File: config.mk
export PLATFORM = ihp-sg13g2
export DESIGN_NAME = ecc_apb_driver
export DESIGN_NICKNAME = d
export VERILOG_FILES = /design/src/rtl/ecc_apb_driver.sv
export SDC_FILE = /design/constraint.sdc
export NUM_CORES = 1
export LEC_CHECK = 0
export ABC_CLOCK_PERIOD_IN_PS = 1300
export BUFFER_PORTS_ARGS = -buffer_cell sg13g2_buf_1
export CAP_MARGIN = 30
export CORE_AREA = 20 20 206 135
export DETAILED_ROUTE_END_ITERATION = 8
export DIE_AREA = 0 0 226 155
export PLACE_DENSITY_LB_ADDON = 0.15
export SLEW_MARGIN = 10
export SYNTH_ARGS = -nofsm -noshare
export SYNTH_HDL_FRONTEND = slang
export SYNTH_SLANG_ARGS = --single-unit
export TNS_END_PERCENT = 5
File: constraint.sdc
create_clock -name clk -period 1.3 [get_ports clk]
set_input_delay 0.26 -clock clk [delete_from_list [all_inputs] [get_ports clk]]
set_output_delay 0.26 -clock clk [all_outputs]
set_load 0.05 [all_outputs]
File: src/rtl/ecc_apb_driver.sv
// APB initiator that programs the ECC encoder/decoder register file with four
// zero-wait writes, waits for operation_done (bounded) and returns one result.
module ecc_apb_driver #(
    parameter int DATA_WIDTH      = 32,
    parameter int AMBA_ADDR_WIDTH = 20,
    parameter int AMBA_WORD       = 32,
    parameter int TIMEOUT_CYCLES  = 1024
) (
    input  logic                       clk,
    input  logic                       rst,
    input  logic                       start,
    input  logic [1:0]                 op_ctrl,
    input  logic [AMBA_WORD-1:0]       op_data,
    input  logic [1:0]                 op_width,
    input  logic [AMBA_WORD-1:0]       op_noise,
    output logic                       busy,
    output logic [AMBA_ADDR_WIDTH-1:0] PADDR,
    output logic [AMBA_WORD-1:0]       PWDATA,
    output logic                       PSEL,
    output logic                       PENABLE,
    output logic                       PWRITE,
    input  logic                       operation_done,
    input  logic [DATA_WIDTH-1:0]      data_out,
    input  logic [1:0]                 num_of_errors,
    output logic                       result_valid,
    output logic [DATA_WIDTH-1:0]      result_data,
    output logic [1:0]                 result_errors,
    output logic                       timeout
);

    localparam int CW = (TIMEOUT_CYCLES > 1) ? $clog2(TIMEOUT_CYCLES) : 1;
    localparam logic [CW-1:0] CNT_LAST = CW'(TIMEOUT_CYCLES - 1);

    typedef enum logic [2:0] {
        ST_IDLE   = 3'd0,
        ST_SETUP  = 3'd1,
        ST_ACCESS = 3'd2,
        ST_WAIT   = 3'd3,
        ST_RESULT = 3'd4
    } state_t;

    state_t                       state_q, state_d;
    logic [1:0]                   idx_q, idx_d;
    logic [CW-1:0]                cnt_q, cnt_d;
    logic [1:0]                   ctrl_q, ctrl_d;
    logic [AMBA_WORD-1:0]         data_q, data_d;
    logic [1:0]                   width_q, width_d;
    logic [AMBA_WORD-1:0]         noise_q, noise_d;
    logic                         busy_q, busy_d;
    logic [AMBA_ADDR_WIDTH-1:0]   paddr_q, paddr_d;
    logic [AMBA_WORD-1:0]         pwdata_q, pwdata_d;
    logic                         psel_q, psel_d;
    logic                         penable_q, penable_d;
    logic                         rvalid_q, rvalid_d;
    logic [DATA_WIDTH-1:0]        rdata_q, rdata_d;
    logic [1:0]                   rerr_q, rerr_d;
    logic                         tout_q, tout_d;

    logic [1:0]                   nxt_idx_s;
    logic [AMBA_ADDR_WIDTH-1:0]   nxt_addr_s;
    logic [AMBA_WORD-1:0]         nxt_wdata_s;

    // Register sequence DATA_IN, CODEWORD_WIDTH, NOISE, CTRL: CTRL goes last because it launches the op
    always_comb begin
        nxt_idx_s = idx_q + 2'd1;
        case (nxt_idx_s)
            2'd0: begin
                nxt_addr_s  = AMBA_ADDR_WIDTH'(8'h04);
                nxt_wdata_s = data_q;
            end
            2'd1: begin
                nxt_addr_s  = AMBA_ADDR_WIDTH'(8'h08);
                nxt_wdata_s = AMBA_WORD'(width_q);
            end
            2'd2: begin
                nxt_addr_s  = AMBA_ADDR_WIDTH'(8'h0C);
                nxt_wdata_s = noise_q;
            end
            default: begin
                nxt_addr_s  = AMBA_ADDR_WIDTH'(8'h00);
                nxt_wdata_s = AMBA_WORD'(ctrl_q);
            end
        endcase
    end

    // Next-state and next-output logic; every output is registered
    always_comb begin
        state_d   = state_q;
        idx_d     = idx_q;
        cnt_d     = cnt_q;
        ctrl_d    = ctrl_q;
        data_d    = data_q;
        width_d   = width_q;
        noise_d   = noise_q;
        busy_d    = busy_q;
        paddr_d   = paddr_q;
        pwdata_d  = pwdata_q;
        psel_d    = psel_q;
        penable_d = penable_q;
        rvalid_d  = 1'b0;
        rdata_d   = rdata_q;
        rerr_d    = rerr_q;
        tout_d    = tout_q;
        case (state_q)
            ST_IDLE: begin
                if (start) begin
                    state_d   = ST_SETUP;
                    ctrl_d    = op_ctrl;
                    data_d    = op_data;
                    width_d   = op_width;
                    noise_d   = op_noise;
                    idx_d     = 2'd0;
                    cnt_d     = '0;
                    busy_d    = 1'b1;
                    psel_d    = 1'b1;
                    penable_d = 1'b0;
                    paddr_d   = AMBA_ADDR_WIDTH'(8'h04);
                    pwdata_d  = op_data;
                    rdata_d   = '0;
                    rerr_d    = 2'b00;
                    tout_d    = 1'b0;
                end else begin
                    busy_d = 1'b0;
                end
            end
            ST_SETUP: begin
                state_d   = ST_ACCESS;
                penable_d = 1'b1;
            end
            ST_ACCESS: begin
                penable_d = 1'b0;
                if (idx_q == 2'd3) begin
                    state_d = ST_WAIT;
                    psel_d  = 1'b0;
                    cnt_d   = '0;
                end else begin
                    state_d  = ST_SETUP;
                    idx_d    = nxt_idx_s;
                    paddr_d  = nxt_addr_s;
                    pwdata_d = nxt_wdata_s;
                end
            end
            ST_WAIT: begin
                // done takes priority over the limit landing in the same cycle
                if (operation_done) begin
                    state_d  = ST_RESULT;
                    rvalid_d = 1'b1;
                    rdata_d  = data_out;
                    rerr_d   = num_of_errors;
                    tout_d   = 1'b0;
                end else if (cnt_q == CNT_LAST) begin
                    state_d  = ST_RESULT;
                    rvalid_d = 1'b1;
                    rdata_d  = '0;
                    rerr_d   = 2'b11;
                    tout_d   = 1'b1;
                end else begin
                    cnt_d = cnt_q + CW'(1);
                end
            end
            ST_RESULT: begin
                state_d = ST_IDLE;
                busy_d  = 1'b0;
            end
            default: begin
                state_d   = ST_IDLE;
                busy_d    = 1'b0;
                psel_d    = 1'b0;
                penable_d = 1'b0;
            end
        endcase
    end

    // State and output registers, cleared asynchronously on reset
    always_ff @(posedge clk or negedge rst) begin
        if (!rst) begin
            state_q   <= ST_IDLE;
            idx_q     <= 2'd0;
            cnt_q     <= '0;
            ctrl_q    <= 2'd0;
            data_q    <= '0;
            width_q   <= 2'd0;
            noise_q   <= '0;
            busy_q    <= 1'b0;
            paddr_q   <= '0;
            pwdata_q  <= '0;
            psel_q    <= 1'b0;
            penable_q <= 1'b0;
            rvalid_q  <= 1'b0;
            rdata_q   <= '0;
            rerr_q    <= 2'b00;
            tout_q    <= 1'b0;
        end else begin
            state_q   <= state_d;
            idx_q     <= idx_d;
            cnt_q     <= cnt_d;
            ctrl_q    <= ctrl_d;
            data_q    <= data_d;
            width_q   <= width_d;
            noise_q   <= noise_d;
            busy_q    <= busy_d;
            paddr_q   <= paddr_d;
            pwdata_q  <= pwdata_d;
            psel_q    <= psel_d;
            penable_q <= penable_d;
            rvalid_q  <= rvalid_d;
            rdata_q   <= rdata_d;
            rerr_q    <= rerr_d;
            tout_q    <= tout_d;
        end
    end

    assign busy          = busy_q;
    assign PADDR         = paddr_q;
    assign PWDATA        = pwdata_q;
    assign PSEL          = psel_q;
    assign PENABLE       = penable_q;
    assign PWRITE        = psel_q;
    assign result_valid  = rvalid_q;
    assign result_data   = rdata_q;
    assign result_errors = rerr_q;
    assign timeout       = tout_q;

endmodule

---- Word level (Yosys, flattened, before mapping) ----
Index checks and enable logic that the tools add are counted.
operators by class
  $add $sub $neg .......................... 2
  equal/unequal tests ..................... 14
  multiplexer cells ....................... 41
  bitwise logic cells ..................... 2
  reduce and logical (&&, ||, !) cells .... 15
operators by type and width
  kind                   number
  $mux 32                5
  $pmux 32 s2            2
  $pmux 32 s3            1
  $mux 10                4
  $mux 20                2
  $pmux 20 s2            1
  $pmux 10 s3            1
  $pmux 3 s4             1
  $pmux 4 s3             1
  $add 10x1->10 const B  1
  $eq 10x10->1 const B   1
  $mux 2                 5
  $ne 2x2->1 const B     5
  $mux 1                 9
  $mux 3                 3
  $reduce_and 3->1       3
  $pmux 2 s2             2
  $eq 3x2->1 const B     2
  $pmux 1 s3             2
  $reduce_and 2->1       3
  $reduce_or 3->1        2
  $reduce_and 5->1       1
  $eq 2x2->1 const B     2
  $pmux 1 s2             2
  11 further kinds       13
storage, ports and cells
  register bits ........................... 174
  output and inout bits ................... 92
  word-level logic and storage cells ...... 90

---- Longest topological paths before layout ----
Gate-level depths: netlist of run 1.
  word-level depth ........................ 5
  mapped depth ............................ 9
  gate-level depth less buffers ........... 5

---- Worst setup path after synthesis of run 1 ----
Ideal clock, no wire load.
  path kind ............................... register to register
  start point ............................. register cnt_q[0]
  end point ............................... register rdata_q[10], in the netlist result_data[10]
  setup time .............................. 0.119 ns
  data arrival time ....................... 1.032 ns
  setup slack ............................. 0.149 ns
  cell stages (with the launch flop) ...... 10
  buffers on the path ..................... 4
  period minus slack after synthesis ...... 1.151 ns
  cell sequence ........................... dfrbpq_1 -> buf_16 -> and4_1 -> nand4_1 -> buf_4 -> nand2_2 -> nand2b_2 -> buf_8 -> buf_16 -> a21o_1
between the ends
  longest elaborated chain between the ends .. 3
ends and longest elaborated chain
  what                               RTL line  text
  from (decl)                        44        logic [CW-1:0] cnt_q, cnt_d;
  from (signal assigned)             196       cnt_q <= cnt_d;
  $eq 10x10->1                       151       end else if (cnt_q == CNT_LAST) begin
  $ne 3x3->1 (no source line)        -
  $reduce_and 3->1 (no source line)  -
  to (signal assigned)               207       rdata_q <= rdata_d;
  to (decl)                          55        logic [DATA_WIDTH-1:0] rdata_q, rdata_d;
No other way between the ends.
A chain may end at the register's enable or synchronous reset.

---- Worst setup path after layout of run 1 ----
  start point ............................. register cnt_q[1]
  end point ............................... register cnt_q[3]
between the ends
  longest elaborated chain between the ends .. 4
  elaborated cells on any way between the ends .. 7
ends and longest elaborated chain
  what           RTL line  text
  $add 10x1->10  158       cnt_d = cnt_q + CW'(1);
  $mux 10        151
  $mux 10        145       if (operation_done) begin
  $pmux 10 s3    104       case (state_q)
Parallel ways exist; a longest one is shown, timed or not. The select of a mux whose other input is x is not followed.

==> results of run 1 <==
-- placed cells by master (no fill, tap or decap), drive strengths merged --
| cell type | instances |
|---|---|
| a21o | 44 |
| nand3b | 1 |
| nor2b | 7 |
| nor4 | 3 |
| and3 | 3 |
| dfrbpq | 127 |
| and4 | 2 |
| buf | 319 |
| o21ai | 17 |
| mux4 | 2 |
| a221oi | 1 |
| or2 | 1 |
| nor3 | 4 |
| a22oi | 31 |
| nand2 | 18 |
| nor2 | 46 |
| and2 | 36 |
| nand3 | 3 |
| mux2 | 40 |
| inv | 8 |
| nand2b | 5 |
| nand4 | 3 |
| a21oi | 49 |
| tielo | 18 |
-- flip-flops by register name, indices dropped and copies added, names as in the netlist, 2 cells and up --
register / count
PADDR: 2
PWDATA: 32
cnt_q: 10
ctrl_q: 2
data_q: 3
idx_q: 2
noise_q: 32
result_data: 32
result_errors: 2
state_q: 3
width_q: 2
-- power by group --
part           total (uW)  internal, uW  switching [uW]
Combinational        5520          1910            3610
Sequential           8400          7740             660
Clock                5090          3640            1450
Total               19000         13300            5720
-- stage by stage --
| stage | utilization [%] | total power [uW] | setup slack (ns) |
|---|---|---|---|
| floorplan | - | 12560 | 0.1486 |
| global placement | 59.79 | 13770 | 0.08932 |
| detailed placement | 59.79 | 13910 | 0.05014 |
| CTS | 67.20 | 19040 | 0.06915 |
| global route | 67.37 | 19790 | -0.01070 |
| finish | 67.37 | 19010 | 0.08490 |
-- cell type report --
type / instances / area (um^2) / area share (%)
clock inverter: 1 / 5.443 / 0.03968
timing repair buffer: 270 / 2342 / 17.07
clock buffer: 49 / 1504 / 10.96
inverter: 7 / 38.10 / 0.2777
tie: 18 / 130.6 / 0.9523
multi-input combinational: 316 / 3475 / 25.33
sequential: 127 / 6223 / 45.36
-- critical path: stages (launching register included) --
cell and delay [ns]:
dfrbpq_1 0.22, and4_1 0.20, and3_1 0.17, a221oi_1 0.09
buf_2 0.12, buf_8 0.09, a21oi_1 0.09, a21o_1 0.11
-- metal layers --
layer	GRT usage (%)	wire, um	vias to the layer above
Metal4	0.1020	328	2
Metal2	21.24	12120	2153
Metal5	0	6	-
Metal1	-	-	2408
Metal3	15.43	11320	64
-- path summary, 6_finish.rpt --
| kind | endpoint | cells after the start | startpoint |
|---|---|---|---|
| setup / recovery | cnt_q[3]$_DFFE_PN0P_ | 7 | cnt_q[1]$_DFFE_PN0P_ |
| hold / removal | noise_q[18]$_DFFE_PN0P_ | 2 | op_noise[18] |
| setup reg to reg | cnt_q[3]$_DFFE_PN0P_ | 7 | cnt_q[1]$_DFFE_PN0P_ |
| hold reg to reg | PWDATA[21]$_DFFE_PN0P_ | 2 | PWDATA[21]$_DFFE_PN0P_ |
| max in group asynchronous | PWDATA[22]$_DFFE_PN0P_ | 2 | rst |
| min in group asynchronous | result_data[6]$_DFFE_PN0P_ | 2 | rst |
-- cell families after synthesis --
group / count (synthesis)
simple gates: 132
other cells: 1
mux: 42
buf+inv: 64
compound gates: 142
flops: 127
-- timing repair --
action                     in CTS  in global routing
gates resized for setup         0                  5
setup endpoints to repair       0                 21
setup buffers                   0                  3
==> metrics.md, run 1 <==
| Metric | Value |
|---|---|
| Cells after DPL | 735 |
| Mux contribution to synthesized area | 7.666% |
| Clock-pin slew on the worst setup and hold paths | 0.02 ns |
| Diode count | 0 |
| Most instantiated cells after synthesis | dfrbpq_1, a21oi_1, a21o_1, mux2_1, nor2_1 |
| Finished Layout Cells | 788 |
| PortBufs | 179 |
| Worst-Skew Late Latency | 0.36 ns |
| Slew Viols, Final | 0 |
| DRC violations left | 0 |
| Max Fclk | 823.0 MHz |
| Cell area after synthesis | 10,460 um^2 |
| Seq/Total Area, Yosys | 59.48% |
| Fin. Hold Viols | 0 |
| CTS Sinks | 127 |
| Post-synth top area cell | dfrbpq_1 |
| Unrepaired setup endpoints after global routing | yes |
| Max-slew headroom | 86.04% |
| IO Count | 198 |
| Final Instance Area | 13,720 um^2 |
| Largest family of logic cells by synthesized area | compound AO/OA/AOI/OAI gates |
| Longest Clk Path Bufs | 3 |
| Data required, critical path | 1.53 ns |
| Failing checks | max-fanout violations |
| Synthesis warning total | 1 |
| P per Cell Area | 1386 nW/um^2 |
| Compound-gate portion of the synthesized area | 14.42% |
| Synth top area share | 59.48% |
| GRT Total Usage | 9.025% |
| XOR/XNOR Fraction of Synth Area | 0% |
| Max-cap viol count | 0 |
| Final WL | 23.78 mm |
| Vias in the first global route | 5,066 |
| GPL Wtd Cong | 0.5696 |
| Largest net degree at the start of global routing | 17 |
| Element type at the critical path start | register |
| Minimum clock period after layout | 1.215 ns |
| Share of layout cells above drive strength 1 | 12.44% |
| Worst setup EP type | register |
| Most numerous cell in the Yosys netlist | dfrbpq_1 |
| CTS tree | built |
| Fin crit share | 93.47% |
| Crit path max fanout | 8 |
| H-tree depth | 5 |
| Global-route wire length before repair | 36.09 mm |
| Pre-Repair DR Iteration Count | 4 |
| Status | complete, but fails checks |
| Core ar. | 20,360 um^2 |
| Vias post-DR | 4,627 |
| DPL Wire Length | 18.81 mm |
| Max-fanout violation count | 1 |
| CTS Buf Count | 49 |
| Number of synthesized register bits | 127 |
| CTS Hold Buffers Added | 0 |
| Smallest hold slack | 0.09092 ns |
| Antenna viol nets, final | 0 |
| Simple-Gate Fraction of Synth Area | 11.07% |
| Setup total negative slack | 0 ns |
| Wirelength per Cell | 30.17 um |
| # nets final | 895 |
| Cells after Synth | 508 |
| Setup Viol. Count Final | 0 |
| Gr ovfl total | 0 |
| Area Growth Syn to Fin | 31.13% |
| Worst min-delay path class | input pin to register |
| Maximum VDD drop | 0.02123 V |
| Initial DRC count | 238 |
| Vias/cell | 5.872 |
| Well Taps | 0 |
| Antenna violations before repair | 0 |
| Syn Area/Cell | 20.59 um^2 |
| Die height | 155 um |
| Ranking of synthesized cells by area | dfrbpq_1, mux2_1, a21o_1 |
| Initial Utilization | 51.38% |
| Placed Area | 12,170 um^2 |
| Fill count | 932 |
| Worst EP arrival | 1.45 ns |
| Synth Flop Type | dfrbpq_1 |
| Die W | 226 um |
| Worst slew pin tran | 0.3499 ns |
| Count of cell types in the netlist | 33 |
| Clock Skews | 0.007143 ns |
| Full die area | 35,030 um^2 |
| Row cnt | 29 |
| Leakage | 0.5298 uW |
| Critical path class | register to register |
| Root buf cell | buf_8 |
| R2R setup slack | 0.08 ns |
Power figures use the tool's default switching activity.
==> run 2: changes to the inputs <==
Settings changed: ABC_CLOCK_PERIOD_IN_PS 1300 to not set.
Clock period 1.3 ns to 1.2 ns, I/O delays scaled along.
==> metrics.md, run 2 (synthesized netlist as in run 1, its figures left out) <==
| Metric | Value |
|---|---|
| Status | complete, but fails checks |
| Failing checks | max-fanout violations, negative setup slack |
| # nets final | 909 |
| CTS Sinks | 127 |
| Clock-pin slew on the worst setup and hold paths | 0.03 ns |
| Placed Area | 12,290 um^2 |
| Vias in the first global route | 5,187 |
| Share of layout cells above drive strength 1 | 14.34% |
| Vias post-DR | 4,683 |
| Setup crit start | cnt_q[2]$_DFFE_PN0P_ |
| Antenna viol nets, final | 0 |
| Initial DRC count | 210 |
| Cell family with most CP delay | simple AND/OR/NAND/NOR gates |
| Data required, critical path | 1.45 ns |
| P per Cell Area | 1502 nW/um^2 |
| Cells on worst reg2reg path | 7 |
| Die height | 155 um |
| Max Fclk | 828.5 MHz |
| FF+latch area | 6232 um^2 |
| Diode count | 0 |
| Buf+Inv Stages, Crit Path | 2 |
| GPL Wtd Cong | 0.5710 |
| Final Instance Area | 13,920 um^2 |
| Levels on crit path | 7 |
| CTS tree | built |
| Initial Utilization | 51.38% |
| Max-fanout violation count | 1 |
| GRT Total Usage | 9.278% |
| Maximum VDD drop | 0.02533 V |
| Worst-Skew Late Latency | 0.37 ns |
| Longest Clk Path Bufs | 3 |
| Antenna violations before repair | 0 |
| Vias/cell | 5.839 |
| Fin. Hold Viols | 0 |
| Global-route wire length before repair | 37.04 mm |
| Unrepaired setup endpoints after global routing | yes |
| Worst EP arrival | 1.45 ns |
| Largest net degree at the start of global routing | 17 |
| Setup ws final | -0.007071 ns |
| Slowest stage delay, CP | 0.22 ns |
| Max-cap viol count | 0 |
| CTS Buf Count | 49 |
| Worst setup EP type | register |
| Full die area | 35,030 um^2 |
| Crit-path cells | and4_1 > nand4_1 > nand2_2 > nand2b_2 > buf_8 > buf_2 > a21o_1 |
| Worst Setup EP | result_data[9]$_DFFE_PN0P_ |
| Core Util, Final | 68.38% |
| Fin crit share | 100.6% |
| Crit path max fanout | 7 |
| Max-slew headroom | 86.70% |
| Root buf cell | buf_8 |
| H-tree depth | 5 |
| Slew Viols, Final | 0 |
| Row cnt | 29 |
| Clock Skews | 0.007294 ns |
| Area Growth Syn to Fin | 33.09% |
| Finished Layout Cells | 802 |
| Wirelength per Cell | 30.55 um |
| Well Taps | 0 |
| Die W | 226 um |
| Critical path class | register to register |
| Core ar. | 20,360 um^2 |
| Worst min-delay path class | input pin to register |
| Cells after DPL | 743 |
| Setup Viol. Count Final | 2 |
| Gr ovfl total | 0 |
| R2r endpoint | result_data[9]$_DFFE_PN0P_ |
| Element type at the critical path start | register |
| Slowest-stage cell, CP | nand4_1 |
| Minimum clock period after layout | 1.207 ns |
| Worst slew pin tran | 0.3335 ns |
| Final WL | 24.50 mm |
| Area of the multi-input gates | 3475 um^2 |
| Most common cell after layout, fill and taps aside | buf_1 |
| DRC violations left | 0 |
| Fill count | 935 |
| Worst R2R Start | cnt_q[2]$_DFFE_PN0P_ |
| CTS Hold Buffers Added | 0 |
| PortBufs | 179 |
| DPL Wire Length | 19.23 mm |
| R2R setup slack | -0.007 ns |
| Tot Pwr | 20,910 uW |
| Smallest hold slack | 0.06566 ns |
| Commonest cells after routing, fill and taps aside | buf_1, dfrbpq_1, buf_8, a21oi_1, a21o_1 |
| Leakage | 0.5202 uW |
| Pre-Repair DR Iteration Count | 4 |
| IO Count | 198 |
==> run 2: changes by cell type in the layout (fill, tap and decap cells not counted), sizes merged <==
cell,before,now
buf,319,333
==> run 2: worst min path at each step <==
| stage | startpoint | to | cells after the start |
|---|---|---|---|
| final | op_noise[23] | noise_q[23]$_DFFE_PN0P_ | 2 |
| after global routing | op_noise[17] | noise_q[17]$_DFFE_PN0P_ | 2 |
| after CTS | op_noise[4] | noise_q[4]$_DFFE_PN0P_ | 2 |
| after detailed placement | PWDATA[7]$_DFFE_PN0P_ | PWDATA[7]$_DFFE_PN0P_ | 2 |
| after global placement | timeout$_DFFE_PN0P_ | timeout$_DFFE_PN0P_ | 2 |
| after floorplan | noise_q[6]$_DFFE_PN0P_ | noise_q[6]$_DFFE_PN0P_ | 1 |
==> run 2: repair_timing <==
item                                    CTS  global route
pin swaps                                 1             8
endpoints found under the setup margin   35            56
gates resized for setup                   3            13
setup buffers                             0             9
==> run 2: cell type report <==
cell class,instances,share of cell area [%]
Tie cell,18,0.9382
Timing Repair Buffer,284,18.23
Clock buffer,49,10.80
Inverter,7,0.2737
Sequential cell,127,44.76
Clock inverter,1,0.03909
Multi-Input combinational cell,316,24.95
==> run 2: stage by stage <==
stage / worst slack [ns] / setup TNS, ns
floorplan: 0.04857 / 0
global placement: -0.02868 / -0.05969
detailed placement: -0.03723 / -0.5528
CTS: -0.005525 / -0.01787
global route: -0.03948 / -0.7116
finish: -0.007071 / -0.009736
==> run 2: power breakdown <==
group	internal [uW]	total, uW	switching, uW
Sequential	8390	9100	711
Combinational	2300	6280	3980
Clock	3940	5530	1590
==> run 2: layer usage <==
layer   track usage, %  routed length (um)  vias to the layer above
Metal3           15.67               11480                       74
Metal1               -                   -                     2436
Metal2           22.13               12640                     2173
Metal5               0                   0                        -
Metal4         0.05099                 386                        0
==> run 3: changes to the inputs <==
Settings changed: PLACE_DENSITY set to 0.77, PLACE_DENSITY_LB_ADDON 0.15 to not set.
==> metrics.md, run 3 (synthesized netlist as in run 1, its figures left out) <==
| Metric | Value |
|---|---|
| Status | complete, but fails checks |
| Failing checks | max-fanout violations |
| Full die area | 35,030 um^2 |
| Global route hottest layer | Metal2 |
| Routing usage on Metal4 | 0.1785% |
| Well Taps | 0 |
| CTS Sinks | 127 |
| Setup total negative slack | 0 ns |
| Worst R2R Start | cnt_q[6]$_DFFE_PN0P_ |
| Fin. Hold Viols | 0 |
| Slowest-stage cell, CP | and4_2 |
| DRC violations left | 0 |
| Slew Viols, Final | 0 |
| Max Fclk | 848.3 MHz |
| Global-route wire length before repair | 37.12 mm |
| Diode count | 0 |
| Antenna viol nets, final | 0 |
| Max-slew headroom | 90.06% |
| Area Growth Syn to Fin | 31.51% |
| Global routing usage on Metal3 | 15.98% |
| Element type at the critical path start | register |
| Cells after DPL | 751 |
| Cell family with most CP delay | simple AND/OR/NAND/NOR gates |
| Minimum clock period after layout | 1.179 ns |
| Area of the multi-input gates | 3482 um^2 |
| Cells on worst reg2reg path | 7 |
| Setup crit start | cnt_q[6]$_DFFE_PN0P_ |
| Most common cell after layout, fill and taps aside | buf_1 |
| Leakage | 0.5215 uW |
| Initial DRC count | 286 |
| Vias in the first global route | 5,179 |
| R2R setup slack | 0.02 ns |
| Clock Skews | 0.007532 ns |
| Vias post-DR | 4,765 |
| GRT Total Usage | 9.350% |
| Core Util, Final | 67.57% |
| Fill count | 944 |
| GPL Wtd Cong | 0.5964 |
| Antenna violations before repair | 0 |
| Crit-path cells | and4_2 > nand4_1 > buf_2 > nand2_2 > nand2b_2 > buf_1 > a21o_1 |
| Tot Pwr | 20,790 uW |
| Row cnt | 29 |
| Metal4 Wirelength | 449 um |
| IO Count | 198 |
| PortBufs | 179 |
| R2r endpoint | result_data[11]$_DFFE_PN0P_ |
| Hold path endpoint | noise_q[22]$_DFFE_PN0P_ |
| CTS Hold Buffers Added | 0 |
| H-tree depth | 5 |
| Crit path max fanout | 8 |
| Clock-pin slew on the worst setup and hold paths | 0.02 ns |
| Worst EP arrival | 1.42 ns |
| Gr ovfl total | 0 |
| WL Metal2 | 12.54 mm |
| Buf+Inv Stages, Crit Path | 2 |
| Share of layout cells above drive strength 1 | 13.67% |
| Worst-Skew Late Latency | 0.37 ns |
| Metal2 global-route usage | 21.92% |
| # nets final | 919 |
| Core ar. | 20,360 um^2 |
| Pre-Repair DR Iteration Count | 4 |
| Die W | 226 um |
| Unrepaired setup endpoints after global routing | yes |
| Worst hold path stage count | 2 |
| Metal3 Wirelength | 11.94 mm |
| Root buf cell | buf_8 |
| Worst slew pin tran | 0.2492 ns |
| CTS tree | built |
| Critical path class | register to register |
| Finished Layout Cells | 812 |
| Worst min-delay path class | input pin to register |
| Initial Utilization | 51.38% |
| Slowest stage delay, CP | 0.19 ns |
| Smallest hold slack | 0.06433 ns |
| Commonest cells after routing, fill and taps aside | buf_1, dfrbpq_1, a21oi_1, a21o_1 |
| P per Cell Area | 1511 nW/um^2 |
| Longest Clk Path Bufs | 3 |
| Max-fanout violation count | 1 |
| Worst Min Path Start | op_noise[22] |
| Max-cap viol count | 0 |
| Vias/cell | 5.868 |
| Data required, critical path | 1.44 ns |
| Fin crit share | 98.24% |
| Largest net degree at the start of global routing | 17 |
| Die height | 155 um |
| FF+latch area | 6232 um^2 |
| Final WL | 24.94 mm |
| DPL Wire Length | 19.66 mm |
| Setup Viol. Count Final | 0 |
| Wirelength per Cell | 30.71 um |
| Maximum VDD drop | 0.01293 V |
| Worst setup EP type | register |
| CTS Buf Count | 49 |
-- run 3: changes by cell type in the layout (fill, tap and decap cells not counted), sizes merged --
cell	previous run	this run
buf	333	343
-- run 3: timing repair --
action                                  CTS  global route
endpoints found under the hold margin     0             0
pin swaps                                 1             8
gates resized for setup                  11            13
setup buffers                             3            10
gates cloned                              0             0
endpoints found under the setup margin   22            74
-- run 3: metrics by stage --
stage | area (um^2) | worst slack (ns)
2_1_floorplan | 10590 | 0.04857
3_3_place_gp | 12020 | 0.003923
3_5_place_dp | 12050 | -0.1100
4_1_cts | 13610 | 0.0009758
5_1_grt | 13760 | -0.02582
6_report | 13760 | 0.02117
-- run 3: cell type report --
type                            count  share of cell area (%)
Inverter                            7                  0.2769
Sequential cell                   127                   45.30
Clock inverter                      1                 0.03956
Timing Repair Buffer              294                   17.20
Clock buffer                       49                   10.93
Tie cell                           18                  0.9495
Multi-Input combinational cell    316                   25.31
-- run 3: metal layers --
layer,up-vias,part of all wire [%]
Metal3,87,48
Metal1,2457,-
Metal2,2219,50
Metal4,2,1.8
Metal5,-,0.040
-- run 3: worst max-delay path by stage --
stage | end | slack, ns | cells past startpoint
after detailed placement | PWDATA[26]$_DFFE_PN0P_ | -0.11 | 9
after CTS | result_data[1]$_DFFE_PN0P_ | 0.001 | 7
after floorplan | result_data[10]$_DFFE_PN0P_ | 0.05 | 9
final | result_data[11]$_DFFE_PN0P_ | 0.02 | 7
after global routing | PWDATA[18]$_DFFE_PN0P_ | -0.03 | 7
after global placement | result_data[2]$_DFFE_PN0P_ | 0.004 | 6
-- run 3: power by group --
group          internal (uW)  switching (uW)  total (uW)
clock                   3940            1570        5510
sequential              8390             734        9120
combinational           2170            3980        6150
total                  14500            6280       20800
